**src/rtl/contador_programa_if.sv**
```systemverilog
// contador_programa_if: control unit <-> PC stage signal bundle.
// master = control unit side, slave = contador_programa.
interface contador_programa_if #(
  parameter int LARG_END = 10
);
  logic [2:0]          desvio;
  logic                zero;
  logic                negativo;
  logic [LARG_END-1:0] imediato;
  logic [31:0]         dado_reg;
  logic                stop;
  logic                endProgram;
  logic                nextProgram;
  logic                lpc;
  logic                spc;
  logic                botao;
  logic [LARG_END-1:0] pc;
  logic [LARG_END-1:0] pc_mais_um;
  logic                sinal;
  logic                parado;
  logic [LARG_END-1:0] pc_salvo;

  modport master (
    output desvio, zero, negativo, imediato, dado_reg,
    output stop, endProgram, nextProgram, lpc, spc, botao,
    input  pc, pc_mais_um, sinal, parado, pc_salvo
  );

  modport slave (
    input  desvio, zero, negativo, imediato, dado_reg,
    input  stop, endProgram, nextProgram, lpc, spc, botao,
    output pc, pc_mais_um, sinal, parado, pc_salvo
  );
endinterface

```
**src/rtl/contador_programa.sv**
```systemverilog
// contador_programa: PC register and fetch sequencing (run/wait/halt).
// Define CONTEXTO_EN to build the saved-context PC (spc/lpc/nextProgram).
module contador_programa #(
  parameter int LARG_END    = 10,
  parameter int END_INICIAL = 0
) (
  input logic                clock,
  input logic                reset,
  contador_programa_if.slave bus
);
  typedef enum logic [1:0] {
    EXECUTA,
    ESPERA,
    PARADO
  } estado_t;

  estado_t             estado, estado_nx;
  logic [LARG_END-1:0] pc_q, pc_nx;
  logic [LARG_END-1:0] mais_um;
  logic [LARG_END-1:0] salvo;
  logic [LARG_END-1:0] dado_lo;
  logic                sinal_q, sinal_nx;
  logic [2:0]          sinc;
  logic                subida;
  logic                tomado;
  logic                ctx_next, ctx_lpc, ctx_spc;
  logic                unused_dado;

  assign mais_um        = pc_q + LARG_END'(1);
  assign dado_lo        = bus.dado_reg[LARG_END-1:0];
  assign unused_dado    = ^bus.dado_reg;
  assign bus.pc         = pc_q;
  assign bus.pc_mais_um = mais_um;
  assign bus.sinal      = sinal_q;
  assign bus.parado     = (estado == PARADO);

  // sinc[1:0] synchronise botao, sinc[2] is the edge-detect history
  assign subida = sinc[1] & ~sinc[2];

`ifdef CONTEXTO_EN
  logic [LARG_END-1:0] salvo_q;

  assign ctx_next     = bus.nextProgram;
  assign ctx_lpc      = bus.lpc;
  assign ctx_spc      = bus.spc;
  assign salvo        = salvo_q;
  assign bus.pc_salvo = salvo_q;

  always_ff @(posedge clock or negedge reset) begin
    if (!reset)
      salvo_q <= '0;
    else if (estado == EXECUTA && ctx_spc)
      salvo_q <= mais_um;
  end
`else
  logic unused_ctx;

  assign unused_ctx   = bus.spc ^ bus.lpc ^ bus.nextProgram;
  assign ctx_next     = 1'b0;
  assign ctx_lpc      = 1'b0;
  assign ctx_spc      = 1'b0;
  assign salvo        = '0;
  assign bus.pc_salvo = '0;
`endif

  always_ff @(posedge clock or negedge reset) begin
    if (!reset) begin
      estado  <= EXECUTA;
      pc_q    <= LARG_END'(END_INICIAL);
      sinal_q <= 1'b0;
      sinc    <= '0;
    end else begin
      estado  <= estado_nx;
      pc_q    <= pc_nx;
      sinal_q <= sinal_nx;
      sinc    <= {sinc[1:0], bus.botao};
    end
  end

  always_comb begin
    tomado = 1'b0;
    unique case (bus.desvio)
      3'b001:  tomado = 1'b1;
      3'b010:  tomado = bus.zero;
      3'b100:  tomado = ~bus.zero;
      3'b101:  tomado = bus.negativo;
      3'b110:  tomado = bus.negativo | bus.zero;
      default: tomado = 1'b0;
    endcase
  end

  always_comb begin
    estado_nx = estado;
    pc_nx     = pc_q;
    sinal_nx  = 1'b0;
    unique case (estado)
      EXECUTA: begin
        if (bus.endProgram)
          estado_nx = PARADO;
        else if (bus.stop)
          estado_nx = ESPERA;
        else if (ctx_next)
          pc_nx = salvo;
        else if (ctx_lpc)
          pc_nx = dado_lo;
        else if (bus.desvio == 3'b011)
          pc_nx = dado_lo;
        else if (tomado)
          pc_nx = bus.imediato;
        else
          pc_nx = mais_um;
      end
      ESPERA: begin
        if (subida) begin
          sinal_nx  = 1'b1;
          estado_nx = EXECUTA;
        end
      end
      PARADO:  estado_nx = PARADO;
      default: estado_nx = EXECUTA;
    endcase
  end
endmodule

```
**src/flat_wrapper.sv**
```systemverilog
// flat-port wrapper written by rule: the top's interface ports become plain ports
module contador_programa_flat 
#(
  parameter int LARG_END    = 10,
  parameter int END_INICIAL = 0
)
  (clock, reset, bus_desvio, bus_zero, bus_negativo, bus_imediato, bus_dado_reg, bus_stop, bus_endProgram, bus_nextProgram, bus_lpc, bus_spc, bus_botao, bus_pc, bus_pc_mais_um, bus_sinal, bus_parado, bus_pc_salvo);
  contador_programa_if #(.LARG_END(LARG_END)) bus_i ();
  input logic clock;
  input logic reset;
  input wire logic [$bits(bus_i.desvio)-1:0] bus_desvio;
  input wire logic [$bits(bus_i.zero)-1:0] bus_zero;
  input wire logic [$bits(bus_i.negativo)-1:0] bus_negativo;
  input wire logic [$bits(bus_i.imediato)-1:0] bus_imediato;
  input wire logic [$bits(bus_i.dado_reg)-1:0] bus_dado_reg;
  input wire logic [$bits(bus_i.stop)-1:0] bus_stop;
  input wire logic [$bits(bus_i.endProgram)-1:0] bus_endProgram;
  input wire logic [$bits(bus_i.nextProgram)-1:0] bus_nextProgram;
  input wire logic [$bits(bus_i.lpc)-1:0] bus_lpc;
  input wire logic [$bits(bus_i.spc)-1:0] bus_spc;
  input wire logic [$bits(bus_i.botao)-1:0] bus_botao;
  output wire logic [$bits(bus_i.pc)-1:0] bus_pc;
  output wire logic [$bits(bus_i.pc_mais_um)-1:0] bus_pc_mais_um;
  output wire logic [$bits(bus_i.sinal)-1:0] bus_sinal;
  output wire logic [$bits(bus_i.parado)-1:0] bus_parado;
  output wire logic [$bits(bus_i.pc_salvo)-1:0] bus_pc_salvo;
  assign bus_i.desvio = bus_desvio;
  assign bus_i.zero = bus_zero;
  assign bus_i.negativo = bus_negativo;
  assign bus_i.imediato = bus_imediato;
  assign bus_i.dado_reg = bus_dado_reg;
  assign bus_i.stop = bus_stop;
  assign bus_i.endProgram = bus_endProgram;
  assign bus_i.nextProgram = bus_nextProgram;
  assign bus_i.lpc = bus_lpc;
  assign bus_i.spc = bus_spc;
  assign bus_i.botao = bus_botao;
  assign bus_pc = bus_i.pc;
  assign bus_pc_mais_um = bus_i.pc_mais_um;
  assign bus_sinal = bus_i.sinal;
  assign bus_parado = bus_i.parado;
  assign bus_pc_salvo = bus_i.pc_salvo;
  contador_programa #(.LARG_END(LARG_END), .END_INICIAL(END_INICIAL)) u_core (.clock(clock), .reset(reset), .bus(bus_i));
endmodule
```
**config.mk**
```make
export PLATFORM = ihp-sg13g2
export DESIGN_NAME = contador_programa_flat
export DESIGN_NICKNAME = d
export VERILOG_FILES = /design/src/rtl/contador_programa_if.sv /design/src/rtl/contador_programa.sv /design/src/flat_wrapper.sv
export SDC_FILE = /design/constraint.sdc
export NUM_CORES = 1
export LEC_CHECK = 0
export BUFFER_PORTS_ARGS = -buffer_cell sg13g2_buf_2
export CORE_UTILIZATION = 37
export DETAILED_ROUTE_END_ITERATION = 7
export PLACE_DENSITY = 0.8
export SLEW_MARGIN = 20
export SYNTH_ARGS = -nofsm -noshare
export SYNTH_HDL_FRONTEND = slang
export SYNTH_SLANG_ARGS = --single-unit
```
**constraint.sdc**
```tcl
create_clock -name clock -period 1 [get_ports clock]
set_clock_uncertainty 0.15 [all_clocks]
set_input_delay 0.05 -clock clock [delete_from_list [all_inputs] [get_ports clock]]
set_output_delay 0.05 -clock clock [all_outputs]
set_load 0.01 [all_outputs]
```
After elaboration in Yosys (flattened, before gate mapping)
Cells that the tools add are included.

Add/subtract/negate cells: 1. $mul: 0. Divide/modulo/power cells: 0. Magnitude comparators: 0. Equal/unequal tests: 10. Shift-type cells: 0. Multiplexer cells: 9. Bitwise operators: 6. Reductions and logical operators: 3.

Operators with widths (count): two-way mux 10 bit (2); adder 10 x 1 -> 10 bit, second input constant (1); == test 3 bit, second input constant (3); == test 3 x 2 -> 1 bit, second input constant (2); two-way mux 2 bit (3); one-hot mux 2 bit (3 select lines) (1); one-hot mux 1 bit (5 select lines) (1); NOT 1 bit (4); == test 3 x 1 -> 1 bit, second input constant (1); inequality test 3 bit, second input constant (1); AND reduction 3 bit (1); == test 2 x 1 -> 1 bit, second input constant (1); == test 2 bit, second input constant (1); logical NOT 2 bit (1); two-way mux 1 bit (2); inequality test 2 x 1 -> 1 bit, second input constant (1); AND reduction 2 bit (1); AND 1 bit (1); OR 1 bit (1).

Register bits after elaboration: 16. Bits in latches: 0. Memory bits (writable): 0. Memory bits (read-only): 0. Input bits: 55. Word-level logic and storage cells: 33. Memories kept: 0.

Logic depth before layout (Yosys ltp)
Gate-level depths: netlist of the first run.

Word-level depth: 4. Gate-level depth with buffers: 6.

Worst setup path before layout of the first run
OpenSTA, ideal clock, no wires.

Path type: register to register. Start point: register u_core.pc_q[0], in the netlist u_core.bus.pc[0]. End point: register u_core.pc_q[9], in the netlist u_core.bus.pc[9]. Library setup time: 129 ps. Arrival: 853 ps. Data required time: 721 ps. Slack: -132 ps. Stages on the path, launching flop included: 6. Buffers on the path: 0. Clock period less this slack: 1132 ps. Cells stage by stage: dfrbpq_1 nand2_1 nor4_1 xnor2_1 nand3_1 a22oi_1.

Word-level cells in the longest chain between the ends: 3.

Ends and longest elaborated chain: start: declaration (RTL line contador_programa.sv:18) `logic [LARG_END-1:0] pc_q, pc_nx;`; start signal: assignment (RTL line contador_programa.sv:69) `pc_q <= LARG_END'(END_INICIAL);`; start signal: assignment (RTL line contador_programa.sv:74) `pc_q <= pc_nx;`; adder 10 x 1 -> 10 bit (RTL line contador_programa.sv:29) `assign mais_um = pc_q + LARG_END'(1);`; via bus_pc_mais_um[9] (RTL line flat_wrapper.sv:23) `output wire logic [$bits(bus_i.pc_mais_um)-1:0] bus_pc_mais_um;`; two-way mux 10 bit (RTL line contador_programa.sv:108) `else if (tomado)`; two-way mux 10 bit (RTL line contador_programa.sv:106) `else if (bus.desvio == 3'b011)`.

The timed path passes the listed nets, and every way through them passes these cells. A chain may end at the register's enable or synchronous reset.

Worst setup path in the final report of the first run
Start point: register u_core.pc_q[1], in the netlist u_core.bus.pc[1]. End point: output bus_pc_mais_um[3].

Word-level cells in the longest chain between the ends: 1.

Ends and longest elaborated chain (RTL line): adder 10 x 1 -> 10 bit (contador_programa.sv:29); end: declaration (flat_wrapper.sv:23).

No other way between the ends.

==> metrics.txt, run 1 <==
Final Worst Setup Slack=-0.276 ns; count leader, synth=dfrbpq_1; Post-DRT Antenna Nets=0; Crit Path Max Fanout=3; Die W=104 µm; ANT cells=0; Mapped Avg Cell Area=14.9 µm²; Routed wire per std cell=24.6 µm; global-route wire length before repair=9120 µm; largest net degree at the start of global routing=9; PortBufs=51; vias per inst=5.36; top-area cell type share of the netlist area=0.445; worst vdd ir=between 0.003 and 0.004 V; DRT iter0 DRCs=130; endpoints failing setup=19; critical path endpoint category=output pin; core area=4410 µm²; CTS HTree Levels=2; sequential cell area fraction in the yosys report=0.445; fill count=roughly 210; unrepaired setup endpoints after global routing=true; Die H=104 µm; most used cell, CP=buf_1; worst stage delay on the critical path=0.21 ns; min-delay worst type=in2reg; CTS Buf Count=5; Clock Tree Buf Depth=2; Worst-path clk slew=around 0.060 ns; Final min period=1.28 ns; Final nets=301; worst hold start=bus_imediato[5]; yosys synthesis warning count=1; die area=10800 µm²; CTS Root Cell=buf_2; largest area contributor in the netlist=dfrbpq_1; Yosys cell types=28; Worst Path Required=0.80 ns; top post-synthesis cells by count=dfrbpq_1, a22oi_1, buf_1, o21ai_1, nor2_1; Max Cap Violations=0; worst skew pair latency=0.19 ns; max-fanout violation count=0; initial core utilization=0.400; leakage=107 nW; Tap Cells=0; outcome=finished, violations left; count of buffer and inverter cells on the critical path=4; initial antenna violation count=0; PwrDens=694 nW/µm²; global placement routability congestion=0.597; top cells by area, synth=dfrbpq_1, a22oi_1, xnor2_1; ratio of cells with drive above 1 in the final layout=0.356; post-route clock period utilization=1.28; CP top delay family=buffers and inverters; dpl ws=-0.129 ns; synthesized flop and latch total=16; Primary FF master, synth=dfrbpq_1; Worst Setup SP=u_core.bus.pc[1]; gr usage total=0.0774; Fin. Hold Viols=0; # clock sinks=16; Layout area overhead=78.1%; placed wire-length estimate=4380 µm; drt total wl=6080 µm; Achievable Freq=between 700 and 800 MHz; vias in the first global route=1338; worst hold slack=between 0.009 and 0.01 ns; crit path kind=reg2out; Final Max Slew Viols=0; arrival time worst endpoint=1.08 ns; TritonCTS clock tree=built; CP Launch Type=register; failing checks=negative setup slack; Crit Reg-Reg Startpoint=u_core.bus.pc[1]; TritonRoute pass-1 iters=4; setup slack, reg-to-reg=-0.23 ns; worst-case headroom to the max-slew limit=0.929; slowest CP cell=dfrbpq_2; row count=17; Syn Inst Count=118; via count=1325; Residual DRC=0; worst-margin pin slew=0.178 ns; Cell Area, Synth=1760 µm²; CP cell instances=and3_2, buf_1, buf_1, xor2_1, buf_1, buf_2; total gr overflow=0; Ports=87
==> where the power goes <==
group | total (mW) | internal [mW] | switching [mW]
clock | 0.295 | 0.133 | 0.162
combinational | 0.821 | 0.409 | 0.412
sequential | 1.06 | 1.02 | 0.0493
total | 2.18 | 1.56 | 0.624
==> path summary, 6_finish.rpt <==
| check | to | cells past startpoint |
|---|---|---|
| hold / removal | u_core.bus.pc[5] | 3 |
| min in group asynchronous | u_core.bus.pc[0] | 2 |
| setup reg to reg | u_core.bus.pc[3] | 7 |
| max in group asynchronous | u_core.sinc[2] | 3 |
| setup / recovery | bus_pc_mais_um[3] | 6 |
| hold reg to reg | u_core.sinc[1] | 0 |
==> cell families (layout without fill, tap and decap cells) <==
group / after synthesis / count (layout) / share of synthesized area
compound gates: 30 / 30 / 0.174
xor+xnor: 9 / 9 / 0.0741
buf+inv: 19 / 139 / 0.0741
flops: 16 / 16 / 0.445
other cells: 1 / 10 / 0.00412
simple gates: 43 / 43 / 0.229
==> layout by cell type (no fill, tap or decap), drive strengths merged, types with 3 or more instances in the layout <==
cell,synthesis,final
a21oi,5,5
nand2,6,6
nor2,10,10
inv,6,6
xnor2,7,7
dfrbpq,16,16
o21ai,11,11
and3,4,4
nand3,5,5
a22oi,11,11
tielo,1,10
dlygate4sd3,0,23
nor2b,4,4
buf,13,110
nand2b,3,3
==> flip-flops by register name (all words and copies together), names as in the netlist <==
register,count
u_core.bus.pc,10
u_core.bus.sinal,1
u_core.estado,2
u_core.sinc,3
==> timing repair <==
action / in CTS / in global routing
setup buffers: 10 / 10
hold endpoints to repair: 17 / 0
hold buffers: 23 / 0
gates resized for setup: 8 / 6
endpoints found under the setup margin: 18 / 20
pin swaps: 11 / 13
gates cloned: 0 / 0
==> metal layers <==
| layer | GRT usage | wire (µm) |
|---|---|---|
| Metal5 | 0 | 0 |
| Metal4 | 0 | 388 |
| Metal3 | 0.116 | 2680 |
| Metal2 | 0.205 | 3010 |
==> metrics by stage <==
| step | total power, mW | setup TNS [ns] | util | instance area (µm²) | instances |
|---|---|---|---|---|---|
| 3_3_place_gp | 1.75 | -0.752 | 0.576 | 2540 | 203 |
| 5_1_grt | 2.29 | -4.78 | 0.712 | 3140 | 247 |
| 2_1_floorplan | 1.38 | -0.326 | - | 1860 | 127 |
| 3_5_place_dp | 1.77 | -0.873 | 0.576 | 2540 | 203 |
| 4_1_cts | 2.14 | -2.33 | 0.701 | 3090 | 244 |
| 6_report | 2.18 | -3.55 | 0.712 | 3140 | 247 |
==> tightest hold or removal path: stages <==
cell and delay [ns]:
buf_2 0.06, o21ai_1 0.10, o21ai_1 0.09
==> cell type report <==
class                           count  area [µm²]  share of cell area
Inverter                            6        32.7              0.0104
Sequential cell                    16         800               0.255
Tie cell                           10        72.6              0.0231
Multi-Input combinational cell     82         887               0.282
Clock buffer                        8        67.1              0.0214
Timing Repair Buffer              125        1280               0.408
Power figures use the tool's default switching activity.
==> run 2, diff against run 1 <==
Settings changed: BUFFER_PORTS_ARGS -buffer_cell sg13g2_buf_2 to not set, CORE_UTILIZATION 37 to 45, DONT_BUFFER_PORTS set to 1, PLACE_DENSITY 0.8 to 0.67.
==> metrics.txt, run 2 (synthesized netlist as in run 1, its figures left out) <==
outcome=finished, violations left; failing checks=negative setup slack; via count=1172 (-12%); leakage=84.3 nW (-22%); Clock Tree Buf Depth=2 (unchanged); Routed wire per std cell=26.8 µm (+8.9%); Residual DRC=0 (unchanged); ANT cells=0 (unchanged); worst hold slack=0.0516 ns (+0.0419 ns); worst vdd ir=0.00423 V (+32%); Final Max Slew Viols=0 (unchanged); fill count=163 (-21%); Metal3 wire length=2280 µm (-15%); CP Launch Type=register; most common cell after layout, fill and taps aside=buf_1; worst-case headroom to the max-slew limit=0.901 (-0.0279); grt Metal4 use=0.00579 (+0.00579); Final nets=255 (-15%); arrival time worst endpoint=1.07 ns (about the same); Worst Setup SP=u_core.bus.pc[5]; DRT Metal2 WL=2670 µm (-11%); Reg2Reg Depth=7 (unchanged); gr usage total=0.0762 (-0.00128); Final min period=1.27 ns (-0.00326 ns); largest net degree at the start of global routing=17 (+8); TritonCTS clock tree=built; initial antenna violation count=0 (unchanged); setup slack, reg-to-reg=-0.18 ns (+0.05 ns); unrepaired setup endpoints after global routing=true; Crit Reg-Reg Startpoint=u_core.bus.pc[0]; critical path endpoint category=output pin; CTS Buf Count=5 (unchanged); worst skew pair latency=0.19 ns (about the same); Tap Cells=0 (unchanged); Layout area overhead=58.3%; CTS HTree Levels=2 (unchanged); most frequent cells in the layout=buf_1, dlygate4sd3_1, buf_2; Metal2 Usage GRT=0.195 (-0.00953); PortBufs=0 (-100%); Worst Path Required=0.80 ns (about the same); Post-DRT Antenna Nets=0 (unchanged); hold path depth=0 (-3); WL Metal4=446 µm (+15%); CTS Root Cell=buf_2; ratio of cells with drive above 1 in the final layout=0.234 (-0.122); TritonRoute pass-1 iters=4 (unchanged); Die H=97.6 µm (-6.2%); # clock sinks=16 (unchanged); min-delay worst type=reg2reg; total gr overflow=0 (unchanged); row count=16 (-1); initial core utilization=0.471 (+0.0711); Achievable Freq=786 MHz (+0.26%); drt total wl=5390 µm (-11%); die area=9530 µm² (-12%); placed wire-length estimate=3680 µm (-16%); Fin. Hold Viols=0 (unchanged); Die W=97.6 µm (-6.2%); worst-margin pin slew=0.248 ns (+0.0700 ns); max-fanout violation count=0 (unchanged); Worst-path clk slew=0.05 ns (about the same); Crit Path Max Fanout=2 (-1); DRT iter0 DRCs=73 (-44%); GRT busiest layer=Metal2; core area=3740 µm² (-15%); GR Layer Usage Metal3=0.115 (-0.00142); max reg flops=10 (unchanged); endpoints failing setup=19 (unchanged); post-route clock period utilization=1.27 (-0.00326); global placement routability congestion=0.563 (-5.7%); Inst Count DP=155 (-24%); vias in the first global route=1189 (-11%); Max Cap Violations=0 (unchanged); vias per inst=5.83 (+8.7%); global-route wire length before repair=7730 µm (-15%); setup TNS=-2.77 ns (+0.776 ns); Ports=87 (unchanged); crit path kind=reg2out; worst hold start=u_core.sinc[0]; PwrDens=768 nW/µm² (+11%); fin cells=201 (-19%); Final Worst Setup Slack=-0.272 ns (+0.00326 ns)
[run 2: cell types whose count changed in the layout (fill, tap and decap cells not counted)]
cell,before,now
nor2_1,9,8
buf_2,61,18
nor2_2,1,2
dlygate4sd3_1,23,24
buf_16,0,1
buf_1,44,38
a21oi_1,4,3
nor3_2,1,0
and2_1,1,2
buf_8,3,4
and2_2,1,0
nor3_1,1,2
a21oi_2,1,2
[run 2: area by class of cell]
type	instances	area, µm²	area share
inverters	6	32.7	0.0117
clock buffers	8	67.1	0.0240
flip-flops and latches	16	800	0.287
multi-input cells	82	887	0.318
tie cells	10	72.6	0.0260
repair buffers	79	933	0.334
[run 2: layer usage]
layer / share of wire / up-vias
Metal2: 0.49 / 552
Metal4: 0.083 / 0
Metal1: - / 570
Metal3: 0.42 / 50
Metal5: 0 / -
[run 2: where the power goes]
group / internal [mW] / switching (mW)
clock: 0.133 / 0.153
sequential: 1.02 / 0.0529
combinational: 0.401 / 0.389
total: 1.55 / 0.595
[run 2: what timing repair did]
action	4_1_cts	5_1_grt
cloned	0	0
hold buffers	24	0
setup buffers	7	7
endpoints found under the setup margin	19	19
endpoints found under the hold margin	29	0
gates resized for setup	17	10
pin swaps	13	10
[run 2: worst paths after layout]
kind / endpoint
max: bus_pc_mais_um[8]
min: u_core.sinc[1]
max reg2reg: u_core.bus.pc[4]
min reg2reg: u_core.sinc[1]
max in group asynchronous: u_core.bus.pc[6]
min in group asynchronous: u_core.bus.pc[0]
[run 2: metrics by stage]
step / setup slack, ns / total power [mW] / util / cell area (µm²)
floorplan: -0.0869 / 1.38 / - / 1860
global placement: -0.0889 / 1.60 / 0.562 / 2100
detailed placement: -0.0952 / 1.61 / 0.562 / 2100
CTS: -0.204 / 2.04 / 0.712 / 2670
global route: -0.431 / 2.27 / 0.746 / 2790
finish: -0.272 / 2.14 / 0.746 / 2790
[run 2: worst max-delay path, cell delays in order (launching register included)]
cell	delay [ns]
dfrbpq_2	0.19
nand4_1	0.18
nor3_1	0.16
xnor2_1	0.15
buf_1	0.11
buf_1	0.10
==> run 3, diff against run 2 <==
Settings changed: PLACE_DENSITY 0.67 to 0.64.
Clock period 1 ns to 1.4 ns, I/O delays scaled along.
==> metrics.txt, run 3 (synthesized netlist as in run 1, its figures left out) <==
placed wire-length estimate=3380 µm (-8.1%); Worst Path Required=1.18 ns (+0.38 ns); Ports=87 (unchanged); Die W=97.6 µm (unchanged); min-delay worst type=reg2reg; GR Layer Usage Metal3=0.116 (+0.000777); max-fanout violation count=0 (unchanged); TritonCTS clock tree=built; PwrDens=557 nW/µm² (-27%); endpoints failing setup=0 (-19); Setup Buffers After CTS=0 (-7); post-route clock period utilization=0.901; critical path endpoint category=output pin; Tot Pwr=1.29 mW (-40%); most frequent cells in the layout=dlygate4sd3_1, buf_1, dfrbpq_1; global placement routability congestion=0.531 (-5.7%); Reg2Reg Depth=5 (-2); gr usage total=0.0704 (-0.00573); leakage=105 nW (+25%); CP Capture Point=bus_pc_mais_um[7]; grt Metal4 use=0 (-0.00579); Clock Tree Buf Depth=2 (unchanged); global-route wire length before repair=7060 µm (-8.7%); CP Launch Type=register; arrival time worst endpoint=1.04 ns (-0.03 ns); Final Util=0.618 (-0.127); outcome=completed; Worst-path clk slew=0.05 ns (about the same); # clock sinks=16 (unchanged); CTS Root Cell=buf_2; Crit Path Max Fanout=5 (+3); Final nets=218 (-15%); Residual DRC=0 (unchanged); fill count=191 (+17%); Post-DRT Antenna Nets=0 (unchanged); largest net degree at the start of global routing=17 (unchanged); core area=3740 µm² (unchanged); ratio of cells with drive above 1 in the final layout=0.0745 (-0.159); vias per inst=5.83 (about the same); ANT cells=0 (unchanged); crit path kind=reg2out; die area=9530 µm² (unchanged); CTS HTree Levels=2 (unchanged); setup slack, reg-to-reg=0.16 ns (+0.34 ns); Metal2 Usage GRT=0.173 (-0.0221); GRT busiest layer=Metal2; worst vdd ir=0.00442 V (+4.5%); Max Cap Violations=0 (unchanged); Final Max Slew Viols=0 (unchanged); worst-margin pin slew=0.251 ns (+0.00226 ns); row count=16 (unchanged); dpl ws=0.180 ns (+0.275 ns); setup TNS=0 ns (+2.77 ns); drt total wl=4480 µm (-17%); reg2reg end=u_core.bus.pc[5]; Final Worst Setup Slack=0.139 ns (+0.412 ns); CTS Buf Count=5 (unchanged); Die H=97.6 µm (unchanged); vias in the first global route=1028 (-14%); Worst Setup SP=u_core.bus.pc[2]; Fin. Hold Viols=0 (unchanged); worst-case headroom to the max-slew limit=0.900 (about the same); Tap Cells=0 (unchanged); initial core utilization=0.471 (unchanged); most common cell after layout, fill and taps aside=dlygate4sd3_1; unrepaired setup endpoints after global routing=false; Final min period=1.26 ns; Layout area overhead=31.3%; via count=939 (-20%); Crit Reg-Reg Startpoint=u_core.estado[0]; worst skew pair latency=0.18 ns (about the same); total gr overflow=0 (unchanged); Routed wire per std cell=27.8 µm (+3.7%); max reg flops=10 (unchanged); TritonRoute pass-1 iters=4 (unchanged); DRT iter0 DRCs=94 (+29%); Achievable Freq=793 MHz; initial antenna violation count=0 (unchanged); PortBufs=0 (unchanged)
-- run 3: changes by cell type in the layout (fill, tap and decap cells not counted), moves of 2 or more --
cell | before | now
buf_1 | 38 | 18
buf_2 | 18 | 5
dfrbpq_1 | 7 | 13
dfrbpq_2 | 9 | 3
buf_8 | 4 | 0
nand2_1 | 1 | 5
nand2_2 | 5 | 1
a21oi_1 | 3 | 5
a21oi_2 | 2 | 0
buf_4 | 2 | 0
-- run 3: what timing repair did --
action,in CTS,in global routing
hold endpoints to repair,29,0
resized for setup,0,4
setup endpoints to repair,0,4
hold buffers,24,0
-- run 3: power breakdown --
part	total, mW	switching, mW	internal (mW)
combinational	0.335	0.184	0.151
clock	0.166	0.0957	0.0704
sequential	0.788	0.0679	0.721
total	1.29	0.348	0.942
-- run 3: layout make-up --
| class | count | area (µm²) | area share |
|---|---|---|---|
| multi-input combinational | 82 | 853 | 0.368 |
| sequential | 16 | 789 | 0.341 |
| timing repair buffer | 42 | 523 | 0.226 |
| tie | 10 | 72.6 | 0.0313 |
| clock buffer | 5 | 45.4 | 0.0196 |
| inverter | 6 | 32.7 | 0.0141 |
-- run 3: worst min path at each step --
stage          slack (ns)      startpoint  depth (start not counted)        endpoint
2_1_floorplan       -0.05       bus_botao                          0  u_core.sinc[0]
3_3_place_gp        -0.05       bus_botao                          0  u_core.sinc[0]
3_5_place_dp        -0.05       bus_botao                          0  u_core.sinc[0]
4_1_cts              0.05  u_core.sinc[0]                          0  u_core.sinc[1]
5_1_grt              0.06  u_core.sinc[0]                          0  u_core.sinc[1]
6_report             0.05  u_core.sinc[0]                          0  u_core.sinc[1]
-- run 3: critical path: stages, from the launching register on --
cell and delay [ns]:
dfrbpq_2 0.24, and3_1 0.21, nand4_1 0.16, xnor2_1 0.13
buf_1 0.12
-- run 3: per-stage QoR --
| step | instance area, µm² | hold WS, ns | instances |
|---|---|---|---|
| after floorplan | 1830 | -0.0478 | 127 |
| after global placement | 1850 | -0.0476 | 130 |
| after detailed placement | 1850 | -0.0476 | 130 |
| after CTS | 2280 | 0.0507 | 159 |
| after global routing | 2320 | 0.0569 | 161 |
| final | 2320 | 0.0482 | 161 |
-- run 3: routing by layer --
| metal | wire length, µm | up-vias |
|---|---|---|
| Metal2 | 2290 | 429 |
| Metal3 | 2140 | 14 |
| Metal5 | 0 | - |
| Metal4 | 54 | 0 |
| Metal1 | - | 496 |
